## config.mk

```make
export PLATFORM = ihp-sg13g2
export DESIGN_NAME = cache_refill
export DESIGN_NICKNAME = d
export VERILOG_FILES = /design/src/rtl/cache_pkg.sv /design/src/rtl/line_assembler.sv /design/src/rtl/cache_refill.sv
export SDC_FILE = /design/constraint.sdc
export NUM_CORES = 1
export LEC_CHECK = 0
export ABC_AREA = 1
export BUFFER_PORTS_ARGS = -buffer_cell sg13g2_buf_2
export CORE_MARGIN = 22
export CORE_UTILIZATION = 53
export DETAILED_ROUTE_END_ITERATION = 12
export GPL_ROUTABILITY_DRIVEN = 0
export HOLD_SLACK_MARGIN = 0.08
export PLACE_DENSITY = 0.82
export SYNTH_ARGS = -nofsm -noshare
export SYNTH_HDL_FRONTEND = slang
export SYNTH_SLANG_ARGS = --single-unit
```

## constraint.sdc

```tcl
create_clock -name clk -period 7.85 [get_ports clk]
set_input_delay 2.355 -clock clk [delete_from_list [all_inputs] [get_ports clk]]
set_output_delay 2.355 -clock clk [all_outputs]
set_load 0.03 [all_outputs]
```

## src/rtl/cache_pkg.sv

```systemverilog
// Shared sizing, address-slice and state definitions for the line-refill engine.
package cache_pkg;
  localparam int WORDS   = 8;
  localparam int IDX_W   = 5;
  localparam int TAG_W   = 22;
  localparam int LINE_W  = WORDS * 32;
  localparam int BEAT_W  = $clog2(WORDS);

  localparam int TAG_LSB = 10;
  localparam int IDX_LSB = 5;
  localparam int OFF_LSB = 2;

  localparam logic [1:0] ST_IDLE  = 2'd0;
  localparam logic [1:0] ST_FETCH = 2'd1;
  localparam logic [1:0] ST_FILL  = 2'd2;

  typedef enum logic [1:0] {
    IDLE  = ST_IDLE,
    FETCH = ST_FETCH,
    FILL  = ST_FILL
  } state_t;
endpackage

```

## src/rtl/line_assembler.sv

```systemverilog
// Beat counter plus per-word slot registers that build up one cache line.
module line_assembler
  import cache_pkg::*;
(
  input  logic              clk,
  input  logic              rst,
  input  logic              load,
  input  logic              capture,
  input  logic [31:0]       rdata,
  output logic [BEAT_W-1:0] beat,
  output logic              last,
  output logic [LINE_W-1:0] line
);
  logic [BEAT_W-1:0]        beat_q;
  logic [WORDS-1:0][31:0]   slot_q;

  assign beat = beat_q;
  assign last = (beat_q == BEAT_W'(WORDS - 1));
  assign line = slot_q;

  // Counter parks on the last beat; only load moves it back to zero.
  always_ff @(posedge clk or posedge rst) begin
    if (rst)                   beat_q <= '0;
    else if (load)             beat_q <= '0;
    else if (capture && !last) beat_q <= beat_q + 1'b1;
  end

  for (genvar k = 0; k < WORDS; k++) begin : g_slot
    always_ff @(posedge clk or posedge rst) begin
      if (rst)                                     slot_q[k] <= '0;
      else if (capture && beat_q == BEAT_W'(k))    slot_q[k] <= rdata;
    end
  end
endmodule

```

## src/rtl/cache_refill.sv

```systemverilog
// Refill engine: fetches eight sequential words for a missed line, then fires one fill/tag write.
module cache_refill
  import cache_pkg::*;
(
  input  logic              clk,
  input  logic              rst,
  input  logic              miss_req,
  input  logic [31:0]       miss_addr,
  output logic              busy,
  output logic              mem_req,
  output logic [31:0]       mem_addr,
  input  logic              mem_ack,
  input  logic [31:0]       mem_rdata,
  output logic              fill,
  output logic [IDX_W-1:0]  idx_mem,
  output logic [LINE_W-1:0] data_mem,
  output logic              tag_we,
  output logic [TAG_W-1:0]  tag_out
);
  state_t                  state_q, state_d;
  logic                    load, capture, last;
  logic [BEAT_W-1:0]       beat;
  logic [31-IDX_LSB:0]     base_q;
  logic [IDX_W-1:0]        idx_q;
  logic [TAG_W-1:0]        tag_q;
  logic                    unused_off;

  // Byte offset within the line never affects which line is fetched.
  assign unused_off = ^miss_addr[IDX_LSB-1:0];

  assign capture = (state_q == FETCH) && mem_ack;

  always_comb begin
    state_d = state_q;
    load    = 1'b0;
    case (state_q)
      IDLE:    if (miss_req) begin load = 1'b1; state_d = FETCH; end
      FETCH:   if (mem_ack && last) state_d = FILL;
      FILL:    state_d = IDLE;
      default: state_d = IDLE;
    endcase
  end

  always_ff @(posedge clk or posedge rst) begin
    if (rst) begin
      state_q <= IDLE;
      base_q  <= '0;
      idx_q   <= '0;
      tag_q   <= '0;
    end else begin
      state_q <= state_d;
      if (load) begin
        base_q <= miss_addr[31:IDX_LSB];
        idx_q  <= miss_addr[TAG_LSB-1:IDX_LSB];
        tag_q  <= miss_addr[31:TAG_LSB];
      end
    end
  end

  line_assembler u_asm (
    .clk     (clk),
    .rst     (rst),
    .load    (load),
    .capture (capture),
    .rdata   (mem_rdata),
    .beat    (beat),
    .last    (last),
    .line    (data_mem)
  );

  assign busy     = (state_q != IDLE);
  assign mem_req  = (state_q == FETCH);
  assign mem_addr = mem_req ? {base_q, beat, {OFF_LSB{1'b0}}} : 32'h0;
  assign fill     = (state_q == FILL);
  assign tag_we   = (state_q == FILL);
  assign idx_mem  = idx_q;
  assign tag_out  = tag_q;
endmodule

```

## ihp-sg13g2_excerpts/config.mk

```make
# Some lines of ihp-sg13g2/config.mk
# The design's config.mk overrides what is set with ?=.
export DONT_USE_CELLS += \
sg13g2_lgcp_1 \
sg13g2_sighold \
sg13g2_slgcp_1 \
sg13g2_dfrbp_2
export IO_PLACER_V ?= Metal2
export IO_PLACER_H ?= Metal3
export MIN_ROUTING_LAYER    ?= Metal2
export MAX_ROUTING_LAYER    ?= Metal5
```

## ihp-sg13g2_excerpts/tech.lef

```lef
# Some lines of ihp-sg13g2/lef/sg13g2_tech.lef
LAYER Metal2
  TYPE ROUTING ;
  DIRECTION VERTICAL ;
  PITCH 0.48 ;
  WIDTH 0.20 ;
END Metal2
LAYER Metal3
  TYPE ROUTING ;
  DIRECTION HORIZONTAL ;
  PITCH 0.42 ;
  WIDTH 0.20 ;
END Metal3
LAYER Metal4
  TYPE ROUTING ;
  DIRECTION VERTICAL ;
  PITCH 0.48 ;
  WIDTH 0.20 ;
END Metal4
LAYER Metal5
  TYPE ROUTING ;
  DIRECTION HORIZONTAL ;
  PITCH 0.42 ;
  WIDTH 0.20 ;
END Metal5
# Some lines of ihp-sg13g2/lef/sg13g2_stdcell.lef
SITE CoreSite
  CLASS CORE ;
  SIZE 0.48 BY 3.78 ;
END CoreSite
```

## ihp-sg13g2_excerpts/setRC.tcl

```tcl
# Some lines of ihp-sg13g2/setRC.tcl
# kohm/um and pF/um, for estimates until the routed wires are extracted.
set_layer_rc -layer Metal2 -resistance 2.53519E-03 -capacitance 1.69121E-04
set_layer_rc -layer Metal3 -resistance 1.54329E-03 -capacitance 1.82832E-04
set_layer_rc -layer Metal4 -resistance 6.31424E-04 -capacitance 1.66454E-04
set_layer_rc -layer Metal5 -resistance 6.84051E-04 -capacitance 8.57431E-05
set_wire_rc -signal -resistance 2.07259E-03 -capacitance 1.73072E-04
set_wire_rc -clock -resistance 2.48603E-03 -capacitance 1.44812E-04
```

## ihp-sg13g2_excerpts/cells.lib

```liberty
/* Parts of the Liberty data used for synthesis and timing (excerpt, values as in the source). It
   holds, for a selection of cell families, the type with the most total area after synthesis (run
   1). Some cells of the worst setup path after layout (run 1) are included. Some of that path's
   arcs have their delay table, in full. Further tables are examples, with their first few index
   points only. Everything else is left out. */
/* ihp-sg13g2/lib/sg13g2_stdcell_typ_1p20V_25C.lib */
library (sg13g2_stdcell_typ_1p20V_25C) {
  delay_model : table_lookup;
  capacitive_load_unit (1,pf);
  leakage_power_unit : "1pW";
  time_unit : "1ns";
  voltage_unit : "1V";
  nom_temperature : 25;
  nom_voltage : 1.2;
  operating_conditions (sg13g2_stdcell_typ_1p20V_25C) {
    process : 1;
    temperature : 25;
    voltage : 1.2;
  }
  power_lut_template (POWER_7x7ds1) {
    variable_1 : input_transition_time;
    variable_2 : total_output_net_capacitance;
  }
  lu_table_template (TIMING_DELAY_7x7ds1) {
    variable_1 : input_net_transition;
    variable_2 : total_output_net_capacitance;
  }
  power_lut_template (passive_POWER_7x1ds1) {
    variable_1 : input_transition_time;
  }
  cell (sg13g2_buf_8) {
    area : 23.5872;
    cell_leakage_power : 692.69;
    pin (X) {
      direction : "output";
      function : "A";
      max_capacitance : 2.4;
    }
    pin (A) {
      direction : "input";
      capacitance : 0.00856578;
      rise_capacitance : 0.00870885;
      fall_capacitance : 0.00842272;
    }
  }
  cell (sg13g2_dfrbpq_1) {
    area : 48.9888;
    cell_leakage_power : 510.516;
    pin (Q) {
      direction : "output";
      function : "IQ";
      max_capacitance : 0.3;
    }
    pin (CLK) {
      direction : "input";
      capacitance : 0.00276968;
      rise_capacitance : 0.00296935;
      fall_capacitance : 0.00253673;
      internal_power () {
        rise_power (passive_POWER_7x1ds1) {
          index_1 ("0.0186, 0.0966");
          values ( \
            "0.0110468, 0.0106605" \
          );
        }
      }
    }
    pin (D) {
      direction : "input";
      capacitance : 0.00141962;
      rise_capacitance : 0.00140953;
      fall_capacitance : 0.00142972;
    }
    pin (RESET_B) {
      direction : "input";
      capacitance : 0.00508666;
      rise_capacitance : 0.00509659;
      fall_capacitance : 0.00507838;
    }
    ff (IQ,IQN) {
      clear : "RESET_B'";
      clocked_on : "CLK";
      next_state : "D";
    }
  }
  cell (sg13g2_mux2_1) {
    area : 18.144;
    cell_leakage_power : 246.339;
    pin (X) {
      direction : "output";
      function : "(!S*A0)+(S*A1)";
      max_capacitance : 0.3;
    }
    pin (A0) {
      direction : "input";
      capacitance : 0.00278055;
      rise_capacitance : 0.00282301;
      fall_capacitance : 0.00273808;
    }
    pin (A1) {
      direction : "input";
      capacitance : 0.00288461;
      rise_capacitance : 0.0029269;
      fall_capacitance : 0.00284232;
    }
    pin (S) {
      direction : "input";
      capacitance : 0.00505031;
      rise_capacitance : 0.00509659;
      fall_capacitance : 0.00500403;
    }
  }
  cell (sg13g2_nand2_1) {
    area : 7.2576;
    cell_leakage_power : 81.2456;
    pin (Y) {
      direction : "output";
      function : "!(A*B)";
      max_capacitance : 0.3;
      internal_power () {
        related_pin : "B";
        rise_power (POWER_7x7ds1) {
          index_1 ("0.0186, 0.0966, 0.174");
          index_2 ("0.001, 0.0234");
          values ( \
            "0.00191815, 0.00206323", \
            "0.00176814, 0.00192937", \
            "0.00188254, 0.00186873" \
          );
        }
      }
    }
    pin (A) {
      direction : "input";
      capacitance : 0.00288593;
      rise_capacitance : 0.00292764;
      fall_capacitance : 0.00284422;
    }
    pin (B) {
      direction : "input";
      capacitance : 0.00297812;
      rise_capacitance : 0.00309603;
      fall_capacitance : 0.0028602;
    }
  }
  cell (sg13g2_nand3_1) {
    area : 9.072;
    pin (Y) {
      direction : "output";
      function : "!(A*B*C)";
      max_capacitance : 0.3;
      timing () {
        related_pin : "A";
        timing_sense : negative_unate;
        timing_type : combinational;
        cell_fall (TIMING_DELAY_7x7ds1) {
          index_1 ("0.0186, 0.0966, 0.174, 0.3294, 0.6408, 1.263, 2.5074");
          index_2 ("0.001, 0.0234, 0.039, 0.0648, 0.108, 0.18, 0.3");
          values ( \
            "0.0439296, 0.180243, 0.273306, 0.426913, 0.684112, 1.11264, 1.82685", \
            "0.0694206, 0.217081, 0.310674, 0.464647, 0.722055, 1.15111, 1.86538", \
            "0.0856332, 0.252329, 0.347774, 0.502035, 0.759518, 1.18809, 1.90242", \
            "0.108146, 0.311207, 0.416124, 0.575859, 0.834069, 1.2623, 1.97746", \
            "0.140848, 0.401689, 0.527262, 0.708536, 0.98259, 1.41476, 2.12781", \
            "0.187646, 0.531913, 0.692326, 0.915855, 1.23504, 1.70455, 2.43509", \
            "0.254861, 0.712685, 0.926169, 1.21319, 1.61689, 2.17871, 2.99382" \
          );
        }
      }
    }
    pin (A) {
      direction : "input";
      capacitance : 0.00287977;
      rise_capacitance : 0.00291574;
      fall_capacitance : 0.0028438;
    }
    pin (B) {
      direction : "input";
      capacitance : 0.00300949;
      rise_capacitance : 0.00311491;
      fall_capacitance : 0.00290407;
    }
    pin (C) {
      direction : "input";
      capacitance : 0.00297917;
      rise_capacitance : 0.00310025;
      fall_capacitance : 0.00285809;
    }
  }
  cell (sg13g2_nor2_1) {
    area : 7.2576;
    pin (Y) {
      direction : "output";
      function : "!(A+B)";
      max_capacitance : 0.3;
      timing () {
        related_pin : "B";
        timing_sense : negative_unate;
        timing_type : combinational;
        cell_rise (TIMING_DELAY_7x7ds1) {
          index_1 ("0.0186, 0.0966, 0.174, 0.3294, 0.6408, 1.263, 2.5074");
          index_2 ("0.001, 0.0234, 0.039, 0.0648, 0.108, 0.18, 0.3");
          values ( \
            "0.0354437, 0.167884, 0.257977, 0.406183, 0.654438, 1.06774, 1.75696", \
            "0.0583183, 0.203188, 0.293381, 0.442158, 0.690831, 1.10461, 1.79402", \
            "0.0706742, 0.236449, 0.327929, 0.476635, 0.725244, 1.14, 1.82824", \
            "0.0875366, 0.294866, 0.395804, 0.54924, 0.798443, 1.21217, 1.90141", \
            "0.110238, 0.382659, 0.507416, 0.682432, 0.944948, 1.36212, 2.05097", \
            "0.139966, 0.503209, 0.664244, 0.885028, 1.19355, 1.64636, 2.34522", \
            "0.178398, 0.659607, 0.878351, 1.16965, 1.5666, 2.11326, 2.89652" \
          );
        }
      }
    }
    pin (A) {
      direction : "input";
      capacitance : 0.00304068;
      rise_capacitance : 0.00301218;
      fall_capacitance : 0.00306918;
    }
    pin (B) {
      direction : "input";
      capacitance : 0.00291906;
      rise_capacitance : 0.00299277;
      fall_capacitance : 0.00284534;
    }
  }
}
```

### Use of the excerpt's cells after synthesis (run 1)

Cells by type:

| cell type | count | area (sq um) |
|---|---|---|
| dfrbpq_1 | 288 | 14108.8 |
| nand2_1 | 484 | 3512.7 |
| nand3_1 | 230 | 2086.6 |
| buf_8 | 36 | 849.1 |
| mux2_1 | 25 | 453.6 |
| nor2_1 | 13 | 94.3 |
| other types (15) | 210 | 1912.3 |
| all cells | 1286 | 23017.4 |

### Slew, load and delay along the final worst setup path (run 1)

With extracted wires. A load is pins plus wire; the timer also models wire resistance, so a delay can differ from the table's value at that load.

| start of the path | value |
|---|---|
| path type | input-to-reg |
| input arrival | 2.3550 ns |

Arc by arc:

| cell type | pins | edges | input wire delay (ns) | input slew (ns) | load (pF) | arc delay (ns) |
|---|---|---|---|---|---|---|
| buf_2 | A to X | rise to rise | 0.0002 | 0.0004 | 0.0112 | 0.0628 |
| nand3_1 | C to Y | rise to fall | 0.0001 | 0.0328 | 0.0123 | 0.1303 |
| nor2_1 | B to Y | fall to rise | 0.0001 | 0.1245 | 0.0480 | 0.3563 |
| buf_1 | A to X | rise to rise | 0.0007 | 0.4033 | 0.0434 | 0.2684 |
| buf_1 | A to X | rise to rise | 0.0019 | 0.1831 | 0.0579 | 0.2669 |
| buf_1 | A to X | rise to rise | 0.0042 | 0.2405 | 0.0301 | 0.2029 |
| buf_1 | A to X | rise to rise | 0.0004 | 0.1294 | 0.0363 | 0.1942 |
| nand3_1 | A to Y | rise to fall | 0.0005 | 0.1537 | 0.0070 | 0.1246 |
| nand2_1 | B to Y | fall to rise | 0.0001 | 0.0984 | 0.0069 | 0.0742 |

| end of the path | value |
|---|---|
| data arrival time | 4.0437 ns |
| data required time | 8.0269 ns |
| slack | 3.9832 ns |

==> impl_metrics.toml, run 1 <==
[run_status]
outcome = "finished clean"

[detailed_routing]
wl_metal3_um = 27200
vias = 10500
viasPerCell = 6.00
ant_nets = 0
dr.pass1.iters = 4
routed_wl_um = 57600
drc = 0
dr_wl_metal4_um = 2130
wl_per_cell_um = 32.9
drt-metal2-wl_um = 28200
dr.first_iter.drc_count = 555

[synth]
synth_top_area_share_pct = 61.3
synthCells = 1286
synth-seq-area-share_pct = 61.3
synth_area_mm2 = 0.0230
yosys_warnings = 1
ys_types = 21
synth_seq_cells = 288
synthTopCellsByCount = "nand2_1 (484), dfrbpq_1 (288), nand3_1 (230)"
synth_area_leaders = "dfrbpq_1 (61%), nand2_1 (15%), nand3_1 (9.1%)"
synth.avg_cell_area_um2 = 17.9
yosysMostFrequentCell = "nand2_1"
synthFlopType = "dfrbpq_1"
yosysTopAreaCell = "dfrbpq_1"

[timing]
whs_ns = 0.283
finalHoldViolCount = 0
slew_violations = 0
finalCritPeriodShare_pct = 49.3
drv_fanout = 0
setup_viol = 0
skew_ns = 0.0139
rsz0062_at_grt = "false"
timing.fmax_ghz = 0.259
maxSlewHeadroom_pct = 83.4
tightest_slew_ns = 0.417
setup_ws_ns = 3.98
period_minus_slack_ns = 3.87
finalSetupTns_ns = 0

[worst_hold_path]
hold_class = "reg2reg"
min-delay-start = "u_asm.line[216]"
whs_path_depth = 2
hold_end = "u_asm.line[216]"

[worst_setup_path]
cp-end-kind = "register"
crit_chain = "buf_2 > nand3_1 > nor2_1 > buf_1 > buf_1 > buf_1 > buf_1 > nand3_1 > nand2_1"
r2r_slack_ns = 5.87
r2r_end = "u_asm.line[170]"
arrival_ns = 4.04
crit_family = "buffers and inverters"
reg2reg_from = "state_q[0]"
crit_path_start_kind = "input port"
crit_top_cell = "buf_1"
cp_max_fo = 8
critPathRequiredTime_ns = 8.03
path_class = "in2reg"
rr_worst_depth = 8
crit_slowest_cell = "nor2_1"
path_buf_inv = 5
critPathMaxStageDelay_ns = 0.36

[clock_network]
cts_max_level = 3
clock_sinks = 288
clk_path_buf_depth = 3
post-cts-setup-buffers = 0
root_buffer = "buf_8"
clk_latency_ns = 0.30
cts_inserted_buffers = 45
cts_tree = "built"
clk_pin_slew_ns = 0.02
cts_hold_buf = 0
cts_resized = 0

[global_route]
antenna_found_initial = 0
grt_pass1_wl_um = 84500
gr-total-overflow = 0
grt.total_usage_pct = 11.6
grt_max_degree = 9
grt_pass1_vias = 10600

[run]
drv_cap = 0

[floorplanning]
chipHeight_um = 252
core_area_mm2 = 0.0424
start_util_pct = 54.3
ioPinCount = 387
die_w_um = 252
die_area_mm2 = 0.0637
row_count = 54
tapCellCount = 0

[pwr]
ir_drop_v = 0.00384
power_leakage_nw = 1120
pwr_density_cell_mw_per_mm2 = 234

[cells_and_area]
seqCellArea_mm2 = 0.0141
design_area_mm2 = 0.0279
diodes = 0
area_growth_pct = 21.1
fillCellCount = 1975
fin_util_pct = 65.7
multi_input_area_mm2 = 0.00686
layout-drive-gt1-share_pct = 25.3
nNetsFinal = 1818

[placed_design]
io_buffers = 379
placed_area_mm2 = 0.0259
dp_hpwl_um = 45100
place_ws_ns = 3.69
==> per-layer routing <==
layer / GRT usage (%) / share of wire [%] / vias up
Metal1: - / - / 5253
Metal2: 28.1 / 49 / 4975
Metal3: 19.2 / 47 / 286
Metal4: 0.0611 / 3.7 / 3
Metal5: 0 / 0.042 / -
==> registers in the layout, indices dropped and copies added, names as in the netlist <==
| register | count |
|---|---|
| state_q | 2 |
| base_q | 27 |
| u_asm.beat | 3 |
| u_asm.line | 256 |
==> through the flow <==
stage | instances | total power, mW
after global routing | 1752 | 6.77
after detailed placement | 1703 | 5.28
final | 1752 | 6.51
after CTS | 1752 | 6.52
after floorplan | 1287 | 4.51
after global placement | 1703 | 5.22
==> power breakdown <==
group	switching, mW	internal, mW	total [mW]
Combinational	1.45	0.677	2.13
Sequential	0.254	2.89	3.15
Clock	0.417	0.821	1.24
==> worst min-delay path, stage by stage (launching register included) <==
cell and delay, ns:
dfrbpq_1 0.17, nand2_1 0.04, nand2_1 0.04
==> cell families after synthesis <==
kind of cell    synth area share [%]
flops                           61.3
compound gates                  1.51
mux                             1.97
other cells                   0.0315
simple gates                    26.3
buf+inv                         8.85
==> worst max-delay path by stage <==
stage / start / to / slack, ns / cells after the start
after floorplan: rst / base_q[0] / 0.43 / 1
after global placement: mem_ack / u_asm.line[149] / 3.74 / 9
after detailed placement: mem_ack / u_asm.line[170] / 3.69 / 9
after CTS: mem_ack / u_asm.line[170] / 4.01 / 9
after global routing: mem_ack / u_asm.line[151] / 3.87 / 9
final: mem_ack / u_asm.line[170] / 3.98 / 9
==> cell usage in the layout (no fill, tap or decap) <==
master,synthesis,layout
buf_8,36,9
nand3_1,230,230
buf_1,40,163
dfrbpq_1,288,288
a22oi_1,1,1
nand2_1,484,484
nor2b_2,2,2
inv_1,39,39
tielo,1,2
mux2_1,25,25
nand2_2,7,7
a21oi_1,2,2
buf_16,1,40
nor2b_1,26,26
o21ai_1,35,35
inv_2,3,3
nor2_1,13,13
buf_2,19,379
inv_4,1,1
nor2_2,3,3
==> cell type report <==
| type | count | share of cell area, % |
|---|---|---|
| clock buffer | 49 | 7.27 |
| inverter | 43 | 0.879 |
| multi-input combinational | 828 | 24.6 |
| sequential | 288 | 50.6 |
| tie | 2 | 0.0521 |
| timing repair buffer | 542 | 16.6 |
Power figures use the tool's default switching activity.
==> run 2, diff against run 1 <==
clock period = 4 ns   (was 7.85 ns; I/O delays follow)
==> run 2 against run 1 <==
- die area did not move
- final area rose by 0.15%
- wire length rose by 0.56%
- clock power rose by 98%
- count of clock-buffer cells in the layout did not move
- first-iteration DRC count rose by 25%
- global-route usage rose by 0.084 points
- sequential power rose by 96%
- setup slack got worse by 2.6 ns
- sequential share of layout area fell by 0.076 points
- final cell count rose by 0.29%
- critical endpoint is now u_asm.line[89]
- flip-flop and latch count did not move
==> impl_metrics.toml, run 2 (synthesis gave the netlist of run 1 again) <==
[run_status]
outcome = "finished clean"

[placed_design]
dp_hpwl_um = 45100
io_buffers = 379
place_ws_ns = 1.11
placed_area_mm2 = 0.0259

[detailed_routing]
routed_wl_um = 57900
ant_nets = 0
dr.first_iter.drc_count = 693
wl_metal3_um = 27300
drt-metal2-wl_um = 28900
vias = 10500
drc = 0
viasPerCell = 5.98
dr_wl_metal4_um = 1780
wl_per_cell_um = 33.0
dr.pass1.iters = 4

[pwr]
pwr_density_cell_mw_per_mm2 = 458
p_sw_share_pct = 32.6
combPwrFrac_pct = 32.6
power_leakage_nw = 1120
seqPwrFrac_pct = 48.3
ir_drop_v = 0.0132
clock_power_share_pct = 19.1
switchingPower_mw = 4.18
p_int_mw = 8.62

[clock_network]
cts_tree = "built"
clock_sinks = 288
cts_inserted_buffers = 45
clk_path_buf_depth = 3
cts_max_level = 3
cts_resized = 0
clk_pin_slew_ns = 0.02
cts_hold_buf = 0
root_buffer = "buf_8"
post-cts-setup-buffers = 0
clk_latency_ns = 0.30

[worst_setup_path]
rr_worst_depth = 10
path_class = "in2reg"
arrival_ns = 2.76
crit_path_start_kind = "input port"
cp-end-kind = "register"
critPathRequiredTime_ns = 4.18
cp_max_fo = 8

[timing]
tightest_slew_ns = 0.663
skew_ns = 0.00735
setup_viol = 0
finalSetupTns_ns = 0
setup_ws_ns = 1.42
rsz0062_at_grt = "false"
maxSlewHeadroom_pct = 73.5
drv_fanout = 0
period_minus_slack_ns = 2.58
finalHoldViolCount = 0
whs_ns = 0.283
timing.fmax_ghz = 0.388
finalCritPeriodShare_pct = 64.5
slew_violations = 0

[global_route]
antenna_found_initial = 0
grt_pass1_wl_um = 85400
grt_pass1_vias = 10600
grt.total_usage_pct = 11.7
gr-total-overflow = 0
grt_max_degree = 9

[run]
drv_cap = 0

[floorplanning]
start_util_pct = 54.3
chipHeight_um = 252
die_w_um = 252
row_count = 54
tapCellCount = 0
die_area_mm2 = 0.0637
ioPinCount = 387
core_area_mm2 = 0.0424

[cells_and_area]
area_growth_pct = 21.3
nNetsFinal = 1823
layout-drive-gt1-share_pct = 25.4
final_cell_mix = "nand2_1 (484), buf_2 (381), dfrbpq_1 (288)"
diodes = 0
mostFrequentLayoutCell = "nand2_1"
largest_reg_flops = 256
design_area_mm2 = 0.0279

[worst_hold_path]
whs_path_depth = 2
hold_class = "reg2reg"
[run 2: area by class of cell]
| type | count | area, µm² |
|---|---|---|
| timing repair buffer | 547 | 4660 |
| inverter | 43 | 247 |
| tie | 2 | 14.5 |
| sequential | 288 | 14100 |
| multi-input combinational | 828 | 6860 |
| fill | 1950 | 14500 |
| clock buffer | 49 | 2030 |
[run 2: worst paths after layout]
kind	start	to	slack, ns
setup / recovery	mem_ack	u_asm.line[89]	1.42
hold / removal	u_asm.line[37]	u_asm.line[37]	0.28
setup reg to reg	u_asm.beat[1]	u_asm.line[208]	2.07
hold reg to reg	u_asm.line[37]	u_asm.line[37]	0.28
max in group asynchronous	rst	u_asm.line[47]	1.93
min in group asynchronous	rst	base_q[18]	1.36
[run 2: power by group through the flow]
stage	combinational [mW]	clock [mW]	sequential (mW)
6_report	4.17	2.45	6.18
5_1_grt	4.48	2.55	6.27
4_1_cts	4.20	2.45	6.17
3_5_place_dp	4.19	0	6.18
3_3_place_gp	4.10	0	6.16
2_1_floorplan	1.58	0	7.23
[run 2: per-layer routing]
| layer | GRT usage [%] | part of all wire, % | vias up |
|---|---|---|---|
| Metal5 | 0 | 0 | - |
| Metal4 | 0.278 | 3.1 | 0 |
| Metal3 | 19.5 | 47 | 265 |
| Metal2 | 27.9 | 50 | 4986 |
| Metal1 | - | - | 5264 |
[run 2: worst max-delay path: stages]
cell	delay, ns
buf_2	0.07
nand3_1	0.12
nor2b_2	0.16
buf_1	0.21
buf_1	0.16
nand2_2	0.16
buf_1	0.20
buf_1	0.18
buf_1	0.18
nand2_1	0.07
nand2_1	0.06
[run 2: metrics by stage]
stage               util [%]  instances  total power, mW
floorplan                  -       1287             8.81
global placement        61.0       1708             10.3
detailed placement      61.0       1708             10.4
CTS                     65.8       1757             12.8
global route            65.8       1757             13.3
finish                  65.8       1757             12.8
